This design was run with a modified .lib file in place of the original IHP SG13G2 PDK's. Gate delays, capacitances and power were changed (see the excerpt below), so these are not the results of the original IHP SG13G2. The PDK's .lef, .gds and wire RC files are unchanged.

===== config.mk =====
export PLATFORM = ihp-sg13g2
export DESIGN_NAME = fetch_pc_ctrl
export DESIGN_NICKNAME = d
export VERILOG_FILES = /design/src/rtl/fetch_pc_ctrl.sv
export SDC_FILE = /design/constraint.sdc
export NUM_CORES = 1
export LEC_CHECK = 0
export BUFFER_PORTS_ARGS = -buffer_cell sg13g2_buf_2
export CORE_UTILIZATION = 49
export CTS_BUF_LIST = sg13g2_buf_16
export DETAILED_ROUTE_END_ITERATION = 10
export GPL_ROUTABILITY_DRIVEN = 0
export HOLD_SLACK_MARGIN = 0.03
export LIB_FILES = /design/modified/sg13g2_stdcell_typ_1p20V_25C.lib
export PLACE_DENSITY = 0.78
export SYNTH_ARGS = -nofsm -noshare
export SYNTH_HDL_FRONTEND = slang
export SYNTH_SLANG_ARGS = --single-unit

===== constraint.sdc =====
create_clock -name clk -period 3.18 [get_ports clk]
set_input_delay 0.954 -clock clk [delete_from_list [all_inputs] [get_ports clk]]
set_output_delay 0.954 -clock clk [all_outputs]
set_load 0.005 [all_outputs]

===== src/rtl/fetch_pc_ctrl.sv =====
// fetch_pc_ctrl: fetch-stage PC sequencer for the word-addressed pipeline.
// Owns the PC, drives the imem request handshake and feeds the IF/ID register.
module fetch_pc_ctrl #(
    parameter int unsigned     PC_W     = 32,
    parameter logic [PC_W-1:0] RESET_PC = '0
) (
    input  logic            clk,
    input  logic            rst_n,
    input  logic            stall,
    input  logic            redirect_valid,
    input  logic [PC_W-1:0] redirect_base,
    input  logic [PC_W-1:0] redirect_offset,
    output logic            imem_req,
    output logic [PC_W-1:0] imem_addr,
    input  logic            imem_ack,
    output logic [PC_W-1:0] pc_out,
    output logic            if_valid,
    output logic [PC_W-1:0] if_pc,
    output logic [PC_W-1:0] if_npc,
    output logic            flush
);

    typedef enum logic [1:0] {
        BOOT  = 2'd0,
        FETCH = 2'd1,
        HOLD  = 2'd2
    } state_t;

    localparam logic [PC_W-1:0] ONE = {{(PC_W-1){1'b0}}, 1'b1};

    state_t          state;
    state_t          state_nxt;
    logic [PC_W-1:0] pc;
    logic [PC_W-1:0] pc_inc;
    logic [PC_W-1:0] target;
    logic [PC_W-1:0] pc_nxt;
    logic            xfer;
    logic            redir;
    logic            take;

    always_ff @(posedge clk or negedge rst_n) begin
        if (!rst_n) begin
            state <= BOOT;
        end else begin
            state <= state_nxt;
        end
    end

    always_comb begin
        state_nxt = state;
        imem_req  = 1'b0;
        unique case (state)
            BOOT: begin
                state_nxt = FETCH;
            end
            FETCH: begin
                imem_req  = !stall;
                state_nxt = stall ? HOLD : FETCH;
            end
            HOLD: begin
                state_nxt = stall ? HOLD : FETCH;
            end
            default: begin
                state_nxt = BOOT;
            end
        endcase
    end

    // A redirect wins over a concurrent transfer; the fetched word is dropped.
    assign xfer   = imem_req && imem_ack;
    assign redir  = redirect_valid && (state != BOOT);
    assign take   = xfer && !redir;
    assign pc_inc = pc + ONE;
    assign target = redirect_base + redirect_offset + ONE;

    always_comb begin
        pc_nxt = pc;
        if (redir) begin
            pc_nxt = target;
        end else if (take) begin
            pc_nxt = pc_inc;
        end
    end

    always_ff @(posedge clk or negedge rst_n) begin
        if (!rst_n) begin
            pc       <= RESET_PC;
            if_valid <= 1'b0;
            if_pc    <= '0;
            if_npc   <= '0;
            flush    <= 1'b0;
        end else begin
            pc       <= pc_nxt;
            if_valid <= take;
            flush    <= redir;
            if (take) begin
                if_pc  <= pc;
                if_npc <= pc_inc;
            end
        end
    end

    assign imem_addr = pc;
    assign pc_out    = pc;

endmodule


===== ihp-sg13g2_excerpts/config.mk =====
# Excerpt of ihp-sg13g2/config.mk
# A value set with ?= is a default, which the design's own settings replace.
export DONT_USE_CELLS += \
sg13g2_lgcp_1 \
sg13g2_sighold \
sg13g2_slgcp_1 \
sg13g2_dfrbp_2
export MIN_ROUTING_LAYER    ?= Metal2
export MAX_ROUTING_LAYER    ?= Metal5

===== ihp-sg13g2_excerpts/tech.lef =====
# Excerpt of ihp-sg13g2/lef/sg13g2_tech.lef
LAYER Metal2
  TYPE ROUTING ;
  DIRECTION VERTICAL ;
  PITCH 0.48 ;
  WIDTH 0.20 ;
END Metal2
LAYER Metal3
  TYPE ROUTING ;
  DIRECTION HORIZONTAL ;
  PITCH 0.42 ;
  WIDTH 0.20 ;
END Metal3
LAYER Metal4
  TYPE ROUTING ;
  DIRECTION VERTICAL ;
  PITCH 0.48 ;
  WIDTH 0.20 ;
END Metal4
LAYER Metal5
  TYPE ROUTING ;
  DIRECTION HORIZONTAL ;
  PITCH 0.42 ;
  WIDTH 0.20 ;
END Metal5
# Excerpt of ihp-sg13g2/lef/sg13g2_stdcell.lef
SITE CoreSite
  CLASS CORE ;
  SIZE 0.48 BY 3.78 ;
END CoreSite

===== ihp-sg13g2_excerpts/setRC.tcl =====
# Excerpt of ihp-sg13g2/setRC.tcl
# Resistance in kohm and capacitance in pF, per um of wire. Final timing uses extracted values instead.
set_layer_rc -layer Metal2 -resistance 2.53519E-03 -capacitance 1.69121E-04
set_layer_rc -layer Metal3 -resistance 1.54329E-03 -capacitance 1.82832E-04
set_layer_rc -layer Metal4 -resistance 6.31424E-04 -capacitance 1.66454E-04
set_layer_rc -layer Metal5 -resistance 6.84051E-04 -capacitance 8.57431E-05
set_wire_rc -signal -resistance 2.07259E-03 -capacitance 1.73072E-04
set_wire_rc -clock -resistance 2.48603E-03 -capacitance 1.44812E-04

===== ihp-sg13g2_excerpts/modified/cells.lib =====
/* modified .lib: these are not the original PDK's values */
/* An excerpt, not the whole library; the values are the modified ones that the flow read. Cells:
   for some kinds of gate, the type with the most total area after synthesis (run 1). Some cells of
   the worst setup path after synthesis (run 1) are included. Some of that path's arcs have their
   delay table, with only the index points near the path's slews and loads. The other tables are
   samples, cut to their first index points. Other cells, attributes and tables are omitted. */
/* /design/modified/sg13g2_stdcell_typ_1p20V_25C.lib (modified) */
library (sg13g2_stdcell_typ_1p20V_25C) {
  delay_model : table_lookup;
  capacitive_load_unit (1,pf);
  leakage_power_unit : "1pW";
  time_unit : "1ns";
  voltage_unit : "1V";
  input_threshold_pct_fall : 50;
  input_threshold_pct_rise : 50;
  nom_voltage : 1.2;
  output_threshold_pct_fall : 50;
  output_threshold_pct_rise : 50;
  slew_lower_threshold_pct_fall : 20;
  slew_lower_threshold_pct_rise : 20;
  slew_upper_threshold_pct_fall : 80;
  slew_upper_threshold_pct_rise : 80;
  power_lut_template (POWER_7x7ds1) {
    variable_1 : input_transition_time;
    variable_2 : total_output_net_capacitance;
  }
  lu_table_template (TIMING_DELAY_7x7ds1) {
    variable_1 : input_net_transition;
    variable_2 : total_output_net_capacitance;
  }
  power_lut_template (passive_POWER_7x1ds1) {
    variable_1 : input_transition_time;
  }
  cell (sg13g2_a21oi_1) {
    area : 9.072;
    cell_leakage_power : 323.97;
    pin (Y) {
      direction : "output";
      function : "!((A1*A2)+B1)";
    }
    pin (A1) {
      direction : "input";
      capacitance : 0.00265225;
    }
    pin (A2) {
      direction : "input";
      capacitance : 0.00268355;
    }
    pin (B1) {
      direction : "input";
      capacitance : 0.0025329;
    }
  }
  cell (sg13g2_a21oi_2) {
    area : 14.5152;
    pin (Y) {
      direction : "output";
      function : "!((A1*A2)+B1)";
      timing () {
        related_pin : "A1";
        timing_sense : negative_unate;
        timing_type : combinational;
        cell_rise (TIMING_DELAY_7x7ds1) {
          index_1 ("0.0186, 0.0966");
          index_2 ("0.001, 0.0468");
          values ( \
            "0.0601918, 0.251713", \
            "0.09489, 0.297359" \
          );
        }
      }
    }
    pin (A1) {
      direction : "input";
      capacitance : 0.00511548;
    }
    pin (A2) {
      direction : "input";
      capacitance : 0.00535065;
    }
    pin (B1) {
      direction : "input";
      capacitance : 0.0049633;
    }
  }
  cell (sg13g2_and2_1) {
    area : 9.072;
    cell_leakage_power : 335.768;
    pin (X) {
      direction : "output";
      function : "(A*B)";
      timing () {
        related_pin : "A";
        timing_sense : positive_unate;
        timing_type : combinational;
        cell_rise (TIMING_DELAY_7x7ds1) {
          index_1 ("0.0186, 0.0966");
          index_2 ("0.001, 0.0234, 0.039");
          values ( \
            "0.0828719, 0.168853, 0.223481", \
            "0.123109, 0.210306, 0.26484" \
          );
        }
      }
    }
    pin (A) {
      direction : "input";
      capacitance : 0.00216118;
    }
    pin (B) {
      direction : "input";
      capacitance : 0.0021557;
    }
  }
  cell (sg13g2_buf_1) {
    area : 7.2576;
    cell_leakage_power : 199.674;
    pin (X) {
      direction : "output";
      function : "A";
    }
    pin (A) {
      direction : "input";
      capacitance : 0.00219549;
    }
  }
  cell (sg13g2_buf_4) {
    area : 14.5152;
    pin (X) {
      direction : "output";
      function : "A";
      timing () {
        related_pin : "A";
        timing_sense : positive_unate;
        timing_type : combinational;
        cell_fall (TIMING_DELAY_7x7ds1) {
          index_1 ("0.0186, 0.0966");
          index_2 ("0.001, 0.0936, 0.156");
          values ( \
            "0.0880469, 0.178571, 0.228503", \
            "0.140782, 0.232728, 0.282881" \
          );
        }
      }
    }
    pin (A) {
      direction : "input";
      capacitance : 0.00359109;
    }
  }
  cell (sg13g2_dfrbpq_1) {
    area : 48.9888;
    cell_leakage_power : 1291.61;
    pin (Q) {
      direction : "output";
      function : "IQ";
      timing () {
        related_pin : "CLK";
        timing_sense : non_unate;
        timing_type : rising_edge;
        cell_rise (TIMING_DELAY_7x7ds1) {
          index_1 ("0.0186, 0.0966, 0.174");
          index_2 ("0.001, 0.0234, 0.039");
          values ( \
            "0.154749, 0.21934, 0.262223", \
            "0.191944, 0.257105, 0.300103", \
            "0.217356, 0.282398, 0.325384" \
          );
        }
      }
    }
    pin (CLK) {
      direction : "input";
      capacitance : 0.00279738;
      internal_power () {
        rise_power (passive_POWER_7x1ds1) {
          index_1 ("0.0186, 0.0966, 0.174");
          values ( \
            "0.00773276, 0.00746235, 0.00748083" \
          );
        }
      }
    }
    pin (D) {
      direction : "input";
      capacitance : 0.00143382;
    }
    pin (RESET_B) {
      direction : "input";
      capacitance : 0.00513753;
    }
    ff (IQ,IQN) {
      clear : "RESET_B'";
      clocked_on : "CLK";
      next_state : "D";
    }
  }
  cell (sg13g2_inv_1) {
    area : 5.4432;
    cell_leakage_power : 132.307;
    pin (Y) {
      direction : "output";
      function : "!(A)";
      timing () {
        related_pin : "A";
        timing_sense : negative_unate;
        timing_type : combinational;
        cell_rise (TIMING_DELAY_7x7ds1) {
          index_1 ("0.0186, 0.0966, 0.174");
          index_2 ("0.001, 0.0234, 0.039");
          values ( \
            "0.0234438, 0.0967825, 0.146076", \
            "0.0454101, 0.145212, 0.19647", \
            "0.0563836, 0.183574, 0.24081" \
          );
        }
      }
    }
    pin (A) {
      direction : "input";
      capacitance : 0.00237998;
    }
  }
  cell (sg13g2_mux2_1) {
    area : 18.144;
    cell_leakage_power : 527.165;
    pin (X) {
      direction : "output";
      function : "(!S*A0)+(S*A1)";
      timing () {
        related_pin : "A0";
        timing_sense : positive_unate;
        timing_type : combinational;
        cell_rise (TIMING_DELAY_7x7ds1) {
          index_1 ("0.0186, 0.0966");
          index_2 ("0.001, 0.0234");
          values ( \
            "0.139195, 0.263619", \
            "0.201765, 0.326775" \
          );
        }
      }
    }
    pin (A0) {
      direction : "input";
      capacitance : 0.00239127;
    }
    pin (A1) {
      direction : "input";
      capacitance : 0.00248076;
    }
    pin (S) {
      direction : "input";
      capacitance : 0.00434327;
    }
  }
  cell (sg13g2_nand2_1) {
    area : 7.2576;
    cell_leakage_power : 116.181;
    pin (Y) {
      direction : "output";
      function : "!(A*B)";
    }
    pin (A) {
      direction : "input";
      capacitance : 0.00222217;
    }
    pin (B) {
      direction : "input";
      capacitance : 0.00229315;
    }
  }
  cell (sg13g2_nand4_1) {
    area : 10.8864;
    pin (Y) {
      direction : "output";
      function : "!(A*B*C*D)";
      timing () {
        related_pin : "C";
        timing_sense : negative_unate;
        timing_type : combinational;
        cell_fall (TIMING_DELAY_7x7ds1) {
          index_1 ("0.0966, 0.174, 0.3294, 0.6408");
          index_2 ("0.001, 0.0234");
          values ( \
            "0.102743, 0.28136", \
            "0.120308, 0.306907", \
            "0.146252, 0.352791", \
            "0.181147, 0.431014" \
          );
        }
      }
    }
    pin (A) {
      direction : "input";
      capacitance : 0.00221069;
    }
    pin (B) {
      direction : "input";
      capacitance : 0.00231796;
    }
    pin (C) {
      direction : "input";
      capacitance : 0.00233238;
    }
    pin (D) {
      direction : "input";
      capacitance : 0.00230949;
    }
  }
  cell (sg13g2_nor2_1) {
    area : 7.2576;
    cell_leakage_power : 133.507;
    pin (Y) {
      direction : "output";
      function : "!(A+B)";
    }
    pin (A) {
      direction : "input";
      capacitance : 0.00294946;
    }
    pin (B) {
      direction : "input";
      capacitance : 0.00283149;
    }
  }
  cell (sg13g2_nor3_2) {
    area : 16.3296;
    pin (Y) {
      direction : "output";
      function : "!(A+B+C)";
      timing () {
        related_pin : "A";
        timing_sense : negative_unate;
        timing_type : combinational;
        cell_fall (TIMING_DELAY_7x7ds1) {
          index_1 ("0.0186, 0.0966, 0.174");
          index_2 ("0.001, 0.0468, 0.078");
          values ( \
            "0.0288998, 0.0891823, 0.12775", \
            "0.0622748, 0.141099, 0.182029", \
            "0.0817911, 0.181411, 0.228641" \
          );
        }
      }
    }
    pin (A) {
      direction : "input";
      capacitance : 0.0055869;
    }
    pin (B) {
      direction : "input";
      capacitance : 0.00557925;
    }
    pin (C) {
      direction : "input";
      capacitance : 0.00540469;
    }
  }
  cell (sg13g2_o21ai_1) {
    area : 9.072;
    cell_leakage_power : 225.419;
    pin (Y) {
      direction : "output";
      function : "!((A1+A2)*B1)";
      timing () {
        related_pin : "A2";
        timing_sense : negative_unate;
        timing_type : combinational;
        cell_fall (TIMING_DELAY_7x7ds1) {
          index_1 ("0.0186, 0.0966, 0.174");
          index_2 ("0.001, 0.0234");
          values ( \
            "0.0393224, 0.133673", \
            "0.0625656, 0.168741", \
            "0.0752713, 0.197652" \
          );
        }
      }
      internal_power () {
        related_pin : "B1";
        rise_power (POWER_7x7ds1) {
          index_1 ("0.0186, 0.0966, 0.174");
          index_2 ("0.001, 0.0234, 0.039");
          values ( \
            "0.00139817, 0.00182217, 0.00181587", \
            "0.00127155, 0.00162731, 0.00165948", \
            "0.00139397, 0.00150788, 0.00162045" \
          );
        }
      }
    }
    pin (A1) {
      direction : "input";
      capacitance : 0.00306811;
    }
    pin (A2) {
      direction : "input";
      capacitance : 0.00303995;
    }
    pin (B1) {
      direction : "input";
      capacitance : 0.00292076;
    }
  }
  cell (sg13g2_or2_1) {
    area : 9.072;
    cell_leakage_power : 168.896;
    pin (X) {
      direction : "output";
      function : "(A+B)";
      timing () {
        related_pin : "A";
        timing_sense : positive_unate;
        timing_type : combinational;
        cell_fall (TIMING_DELAY_7x7ds1) {
          index_1 ("0.0186, 0.0966");
          index_2 ("0.001, 0.0234, 0.039");
          values ( \
            "0.0927283, 0.157376, 0.193404", \
            "0.122088, 0.187558, 0.223618" \
          );
        }
      }
    }
    pin (A) {
      direction : "input";
      capacitance : 0.00190094;
    }
    pin (B) {
      direction : "input";
      capacitance : 0.00176878;
    }
  }
  cell (sg13g2_xnor2_1) {
    area : 14.5152;
    cell_leakage_power : 416.801;
    pin (Y) {
      direction : "output";
      function : "!(A^B)";
      timing () {
        related_pin : "A";
        timing_sense : non_unate;
        timing_type : combinational;
        cell_rise (TIMING_DELAY_7x7ds1) {
          index_1 ("0.0186, 0.0966, 0.174");
          index_2 ("0.001, 0.0234");
          values ( \
            "0.0647314, 0.221834", \
            "0.097506, 0.260114", \
            "0.117866, 0.293177" \
          );
        }
      }
      internal_power () {
        related_pin : "B";
        rise_power (POWER_7x7ds1) {
          index_1 ("0.0186, 0.0966, 0.174");
          index_2 ("0.001, 0.0234");
          values ( \
            "0.00548872, 0.0054659", \
            "0.00525605, 0.00536483", \
            "0.0052599, 0.00537445" \
          );
        }
      }
    }
    pin (A) {
      direction : "input";
      capacitance : 0.00466609;
    }
    pin (B) {
      direction : "input";
      capacitance : 0.0042233;
    }
  }
}

(results with the modified .lib)
---- Word-level counts from Yosys, hierarchy flattened ----
Cells that the tools add are included.
cells by class
  add/sub/neg operators ................... 3
  reductions and logical operators ........ 9
  equality and inequality tests ........... 2
  muxes and demuxes ....................... 5
operator list
  kind                                                                   count
  32-bit by 1-bit adder with 32-bit output, second input constant        2
  32-bit two-way mux                                                     2
  32-bit adder                                                           1
  2-bit one-hot mux with 2 select lines                                  1
  2-bit nonzero test                                                     2
  1-bit logical AND                                                      3
  2-bit by 1-bit equality test with 1-bit output, second input constant  1
  2-bit equality test, second input constant                             1
  1-bit logical NOT                                                      2
  2-bit logical NOT                                                      1
  2-bit two-way mux                                                      1
  2-bit OR reduction                                                     1
  1-bit two-way mux                                                      1
storage, ports and cells
  output and inout port bits .............. 131
  logic and storage cells ................. 25
  flip-flop bits (word level) ............. 100
  input port bits ......................... 69

---- Logic depth before layout (Yosys ltp) ----
Gate-level depths: netlist (run 1).
  word-level depth ........................ 6
  depth in mapped cells ................... 15
  gate-level depth less buffers ........... 12

---- Worst setup path after synthesis (run 1) ----
Ideal clock, no wire load.
  path kind ............................... input to register
  start point ............................. in redirect_base[0]
  end point ............................... reg pc[23], in the netlist imem_addr[23]
  slack ................................... 0.045 ns
  data required time ...................... 3.054 ns
  cell stages on the path ................. 15
  setup time .............................. 0.126 ns
  arrival time ............................ 3.009 ns
  cell sequence ........................... or2_1 > buf_2 > a221oi_1 > nand4_1 > a22oi_1 > nor3_2 > or2_1 > buf_2 > a21oi_2 > o21ai_1 > a21o_1 > buf_4 > a21o_1 > a221oi_1 > nor3_1
on the way
  cells in the longest elaborated chain, start to end .. 3
ends and longest elaborated chain
  what                                      line  text
  start: declaration                        11    input logic [PC_W-1:0] redirect_base,
  32-bit adder                              74    assign target = redirect_base + redirect_offset + ONE;
  32-bit by 1-bit adder with 32-bit output  74
  32-bit two-way mux                        78    if (redir) begin
  end signal: assignment                    93    pc <= pc_nxt;
  end: declaration                          33    logic [PC_W-1:0] pc;
Every way passes these cells.
A chain may end at the register's enable or synchronous reset.

---- Worst setup path after layout (run 1) ----
  start point ............................. in redirect_offset[16]
  end point ............................... reg pc[30], in the netlist imem_addr[30]
on the way
  cells in the longest elaborated chain, start to end .. 3
ends and longest elaborated chain
  what                                      line  text
  start: declaration                        12    input logic [PC_W-1:0] redirect_offset,
  32-bit adder                              74
  32-bit by 1-bit adder with 32-bit output  74
  32-bit two-way mux                        78
Every way passes these cells.

---- Cells and area after synthesis (run 1), for the excerpt's cell types ----
cells by type
  cell              count  area (sq um)
  dfrbpq_1          100    4898.9
  xnor2_1           74     1074.1
  o21ai_1           83     753.0
  nand2_1           97     704.0
  mux2_1            30     544.3
  buf_1             60     435.5
  a21oi_1           43     390.1
  nor2_1            52     377.4
  and2_1            25     226.8
  buf_4             9      130.6
  inv_1             22     119.8
  or2_1             10     90.7
  nand4_1           7      76.2
  nor3_2            2      32.7
  a21oi_2           1      14.5
  other types (20)  162    2033.8
  all cells         777    11902.3

---- Worst setup path after synthesis (run 1), arc by arc ----
Ideal clock, no wire load.
launch
  path kind ............................... input to register
  input arrival ........................... 0.9540 ns
arc by arc
  cell      timing arc  transitions   input transition (ns)  fanout  load (pF)  arc delay (ns)
  or2_1     A to X      fall to fall  0.0000                 1       0.0025     0.0900
  buf_2     A to X      fall to fall  0.0262                 5       0.0154     0.1183
  a221oi_1  B2 to Y     fall to rise  0.0518                 2       0.0046     0.2142
  nand4_1   C to Y      rise to fall  0.1806                 1       0.0028     0.1361
  a22oi_1   A1 to Y     fall to rise  0.0807                 3       0.0098     0.1826
  nor3_2    A to Y      rise to fall  0.1721                 3       0.0079     0.0962
  or2_1     A to X      fall to fall  0.0620                 1       0.0025     0.1134
  buf_2     A to X      fall to fall  0.0272                 4       0.0151     0.1185
  a21oi_2   A1 to Y     fall to rise  0.0513                 5       0.0160     0.1389
  o21ai_1   A2 to Y     rise to fall  0.1375                 4       0.0116     0.1236
  a21o_1    A2 to X     fall to fall  0.0889                 1       0.0034     0.1915
  buf_4     A to X      fall to fall  0.0414                 8       0.0222     0.1243
  a21o_1    A2 to X     fall to fall  0.0458                 1       0.0026     0.1636
  a221oi_1  B1 to Y     fall to rise  0.0380                 1       0.0029     0.1683
  nor3_1    B to Y      rise to fall  0.1522                 1       0.0014     0.0754
end of the path
  arrival time ............................ 3.0090 ns
  data required time ...................... 3.0539 ns
  slack ................................... 0.0449 ns

(results with the modified .lib)
==> metrics.cfg, run 1 <==
[status]
outcome=finished, violations left
violations=max-fanout violations

[yosys]
synth_fp_nets=846
yosys_warnings=1
post_synth_num_cell_types=35
synthTopCellsByArea=dfrbpq_1 (41%), xnor2_1 (9.0%), o21ai_1 (6.3%)
synthXorXnorAreaFrac=0.150
syn_area_sq_um=11900
synth_top_area_frac=0.412
synth_comb_area_leader=simple AND/OR/NAND/NOR gates
ys_seq_area_frac=0.412
synth-compound-area-share=0.132
synthSimpleGateAreaFrac=0.185
syn_inst=777
synth_mux_area_frac=0.0457
synth.largest_area_cell=dfrbpq_1
ys_seq_elements=100
avgSynthCellArea_sq_um=15.3

[clock_network]
clk_latency_ns=0.31
cts_max_path_buffers=2
htreeDepth=4
cts.clk_slew.worst_paths_ns=0.04
cts_made_buffers=17
cts-root-buf=buf_16
cts_tree=built
cts_sinks=100
cts_hold_buf=0

[sta]
fmax_mhz=337
finalCriticalPeriod_ns=2.96
rsz0062_at_grt=no
fin_skew_ns=0.00344
fin_crit_sh=0.932
drv_slew=0
max_slew_margin=0.857
final_hold_viol_count=0
setup_violations=0
drv_fanout=1
worstMarginPinSlew_ns=0.359
fin_ws_ns=0.215

[routing]
final_antenna_net_count=0
first_iter_violations=281
drc=0
detail_route.wl_per_cell_um=24.9
routed_via_density=5.69
vias=5767
drtPass1Iterations=4
wirelength_mm=25.3

[worst_setup_path]
path_cells=buf_2 > a21o_1 > a21oi_1 > o21ai_1 > a21o_1 > a221oi_1 > nor2b_1 > a221oi_1 > nor4_2 > a21oi_1 > a21oi_1 > buf_1 > xnor2_1 > o21ai_1
crit_path_end_kind=register
crit_slowest_cell=a221oi_1
cp.required_ns=3.37
crit_fanout=3
startpoint_type=primary input
cp_data_arrival_time_ns=3.15
crit_type=in2reg
worst_path_most_repeated_cell=a21oi_1
crit_buf_inv=2
critPathMaxStageDelay_ns=0.22
path_delay_family=compound AO/OA/AOI/OAI gates

[floorplan]
die_y_um=191
fp.coreArea_sq_um=23500
n_tap_cell=0
design.die.area_sq_um=36400
initial_utilization=0.506
num_rows=40
die_w_um=191
io_pins=200

[run]
maxCapViolations=0

[pwr]
design_power_total_mw=4.53
power_density_nw_per_um2=313
power_leakage_nw=1480
vdd_drop_max_mv=3.96

[global_route]
overflow=0
grt_max_degree=17
grt_pass1_vias=5918
antenna_found_initial=0
grt_pass1_wl_mm=38.8
grt_usage=0.0919

[placed_design]
portBuffers=199
hpwl_mm=21.1
dpl_cell_area_sq_um=13600
post-place-ws_ns=-0.129
placed_cells=983

[final_layout]
nets=1073
final_cell_count_no_fill=1014
final_cell_area_sq_um=14500
antennaDiodeCount=0
num-fill-cells=1267
synthToLayoutAreaGrowth_pct=21.5
drive_above_1_share=0.225

[worst_hold_path]
hold_class=reg2reg

-- worst min-delay path: stages, from the launching register on --
cell	delay, ns
dfrbpq_1	0.17
nand2_1	0.03
o21ai_1	0.04
-- cell usage after synthesis --
master,n
dfrbpq_1,100
nand2_1,97
o21ai_1,83
xnor2_1,74
buf_1,60
nor2_1,52
xor2_1,49
a21oi_1,43
mux2_1,30
and2_1,25
inv_1,22
nand3_1,20
a21o_1,17
nor3_1,14
a221oi_1,10
buf_2,10
or2_1,10
buf_4,9
nand4_1,7
and3_1,6
a22oi_1,5
buf_8,5
nor2b_1,5
nand2b_1,4
or3_1,4
nor4_1,3
nand2_2,2
nor3_2,2
nor4_2,2
or4_1,2
a21oi_2,1
and4_1,1
and4_2,1
nand3b_1,1
nor2_2,1
-- final cells by class --
| type | instances | area, sq um | area share |
|---|---|---|---|
| multi-input cells | 571 | 6110 | 0.422 |
| flip-flops and latches | 100 | 4900 | 0.339 |
| repair buffers | 292 | 2500 | 0.173 |
| clock buffers | 17 | 771 | 0.0533 |
| inverters | 22 | 120 | 0.00828 |
| clock inverters | 12 | 65.3 | 0.00452 |
-- layer usage --
metal | GRT usage | wire length [um] | up-vias
Metal1 | - | - | 3110
Metal2 | 0.223 | 13500 | 2592
Metal3 | 0.152 | 11500 | 63
Metal5 | 0 | 3 | -
Metal4 | 0 | 285 | 2
-- state kept, by name, indices dropped and copies added (netlist names) --
signal and cells:
imem_addr 32, if_valid 1, if_npc 32, flush 1, if_pc 32, state 2
-- kinds of logic (layout without fill, tap and decap cells) --
family | after synthesis | after routing
xor+xnor | 123 | 123
mux | 30 | 30
compound gates | 159 | 159
flops | 100 | 100
buf+inv | 106 | 343
simple gates | 259 | 259
-- worst paths after layout --
kind / startpoint / endpoint / slack [ns] / cells after the start
max: redirect_offset[16] / imem_addr[30] / 0.22 / 14
min in group asynchronous: rst_n / imem_addr[4] / 1.17 / 2
max in group asynchronous: rst_n / imem_addr[20] / 1.45 / 3
max reg2reg: imem_addr[2] / imem_addr[31] / 0.35 / 12
min: if_npc[3] / if_npc[3] / 0.27 / 2
min reg2reg: if_npc[3] / if_npc[3] / 0.27 / 2
-- report_power, final --
group | switching [mW] | total, mW | internal (mW)
clock | 0.364 | 1.02 | 0.657
combinational | 0.770 | 1.45 | 0.676
sequential | 0.323 | 2.07 | 1.74
-- timing repair --
action                                  CTS  global route
setup buffers                             0             2
endpoints found under the setup margin    0             2
resized for setup                         0             0
-- per-stage QoR --
step           setup TNS, ns  utilization  hold WS, ns
2_1_floorplan              0            -        0.264
3_3_place_gp         -0.0538        0.579        0.264
3_5_place_dp          -0.285        0.579        0.268
4_1_cts                    0        0.614        0.278
5_1_grt                    0        0.615        0.293
6_report                   0        0.615        0.275
-- cell usage in the layout, fill, tap and decap left out, types with 5 or more instances in the layout --
cell type,n
nand4_1,7
nand2_1,97
nor2b_1,5
and2_1,25
buf_2,200
inv_1,34
xnor2_1,74
a221oi_1,10
nand3_1,20
a21oi_1,43
buf_1,90
or2_1,10
nor3_1,14
and3_1,6
buf_16,17
dfrbpq_1,100
nor2_1,52
mux2_1,30
xor2_1,49
a22oi_1,5
a21o_1,17
o21ai_1,83
Note: power is estimated with default switching activity, not from simulation.
==> inputs of run 2 (changes only) <==
--- a/config.mk
+++ b/config.mk
@@ -13,6 +13,7 @@
 export HOLD_SLACK_MARGIN = 0.03
 export LIB_FILES = /design/modified/sg13g2_stdcell_typ_1p20V_25C.lib
 export PLACE_DENSITY = 0.78
+export RECOVER_POWER = 50
 export SYNTH_ARGS = -nofsm -noshare
 export SYNTH_HDL_FRONTEND = slang
 export SYNTH_SLANG_ARGS = --single-unit
(results with the modified .lib)
==> run 2 against run 1 <==
  * The run still ends with max-fanout violations unresolved
  * Routed wire length fell by 0.30%
  * Setup slack got worse by 0.0053 ns
  * Clock skew barely moved
  * Design area fell by 0.89%
  * Critical endpoint unchanged
  * Non-clock buffer count did not move
  * Clock-buffer cell count did not move
  * Register-to-register slack barely moved
==> metrics.cfg, run 2 (synthesis gave the netlist of run 1 again) <==
[status]
outcome=finished, violations left
violations=max-fanout violations

[floorplan]
die_y_um=191
io_pins=200
num_rows=40
die_w_um=191
initial_utilization=0.506
n_tap_cell=0
design.die.area_sq_um=36400
fp.coreArea_sq_um=23500

[clock_network]
cts_tree=built
cts_post_setup_buffers_inserted=0
cts_hold_buf=0
htreeDepth=4
cts-root-buf=buf_16
cts_max_path_buffers=2
clk_latency_ns=0.31
cts.clk_slew.worst_paths_ns=0.04
cts_made_buffers=17
cts_sinks=100
cts_resized=0

[final_layout]
layout_common_cells=buf_1 (161), buf_2 (129), dfrbpq_1 (100), nand2_1 (97), o21ai_1 (83)
final_util=0.609
nets=1073
antennaDiodeCount=0
drive_above_1_share=0.155
final_common_cell=buf_1
synthToLayoutAreaGrowth_pct=20.4

[global_route]
grt_usage=0.0919
grt_pass1_wl_mm=38.8
grt_pass1_vias=5918
antenna_found_initial=0
overflow=0
grt_max_degree=17

[pwr]
power_density_nw_per_um2=311
design_power_total_mw=4.46
power_leakage_nw=1480
vdd_drop_max_mv=3.79

[worst_setup_path]
r2r_slack_ns=0.35
cp_data_arrival_time_ns=3.16
path_delay_family=compound AO/OA/AOI/OAI gates
crit_type=in2reg
critPathMaxStageDelay_ns=0.22
cp.required_ns=3.37
worst_path_most_repeated_cell=a21oi_1
crit_slowest_cell=a221oi_1
path_cells=buf_2 > a21o_1 > a21oi_1 > o21ai_1 > a21o_1 > a221oi_1 > nor2b_1 > a221oi_1 > nor4_2 > a21oi_1 > a21oi_1 > buf_1 > xnor2_1 > o21ai_1
crit_buf_inv=2
startpoint_type=primary input
crit_fanout=3
crit_path_end_kind=register

[sta]
fmax_mhz=337
drv_slew=0
final_hold_viol_count=0
setup_violations=0
finalCriticalPeriod_ns=2.97
rsz0062_at_grt=no
drv_fanout=1
fin_skew_ns=0.00348
worstMarginPinSlew_ns=0.360
max_slew_margin=0.857
fin_crit_sh=0.934

[routing]
detail_route.wl_per_cell_um=24.8
routed_via_density=5.68
vias=5759
drtPass1Iterations=4
first_iter_violations=264
wirelength_mm=25.2
drc=0
final_antenna_net_count=0

[placed_design]
hpwl_mm=21.1
portBuffers=199

[run]
maxCapViolations=0

[worst_hold_path]
hold_class=reg2reg

[run 2: where the power goes]
part | switching (mW) | internal, mW | total, mW
Sequential | 0.316 | 1.74 | 2.06
Combinational | 0.765 | 0.613 | 1.38
Clock | 0.364 | 0.657 | 1.02
Total | 1.45 | 3.01 | 4.46
[run 2: per-layer routing]
| metal | up-vias | wire length, um | GRT usage |
|---|---|---|---|
| Metal2 | 2583 | 13400 | 0.223 |
| Metal1 | 3107 | - | - |
| Metal3 | 69 | 11500 | 0.152 |
| Metal4 | 0 | 332 | 0 |
| Metal5 | - | 0 | 0 |
[run 2: worst paths after layout]
kind	from	end	cells past startpoint
max	redirect_offset[16]	imem_addr[30]	14
min	if_npc[3]	if_npc[3]	2
max reg2reg	imem_addr[2]	imem_addr[31]	12
min reg2reg	if_npc[3]	if_npc[3]	2
max in group asynchronous	rst_n	imem_addr[25]	3
min in group asynchronous	rst_n	imem_addr[4]	2
[run 2: metrics by stage]
| stage | setup WS (ns) | TNS (ns) | instances | hold slack (ns) | area [sq um] |
|---|---|---|---|---|---|
| 2_1_floorplan | 0.0449 | 0 | 777 | 0.264 | 11900 |
| 3_3_place_gp | -0.0276 | -0.0538 | 983 | 0.264 | 13600 |
| 3_5_place_dp | -0.129 | -0.285 | 983 | 0.268 | 13600 |
| 4_1_cts | 0.216 | 0 | 1012 | 0.278 | 14400 |
| 5_1_grt | 0.00635 | 0 | 1014 | 0.293 | 14300 |
| 6_report | 0.210 | 0 | 1014 | 0.274 | 14300 |
[run 2: area by class of cell]
cell class                 count  area (sq um)
fill                        1304          9180
multi-input combinational    571          6110
sequential                   100          4900
timing repair buffer         292          2370
clock buffer                  17           771
inverter                      22           120
clock inverter                12          65.3
[run 2: worst reg2reg max path, stage by stage, from the launching register on]
cell      delay [ns]
dfrbpq_1        0.26
and4_1          0.31
nand4_1         0.26
nor4_2          0.33
nand3_1         0.23
nor3_2          0.22
and4_2          0.32
and2_1          0.21
nand2_2         0.09
nor2_2          0.10
nand2_2         0.07
xor2_1          0.13
a221oi_1        0.17
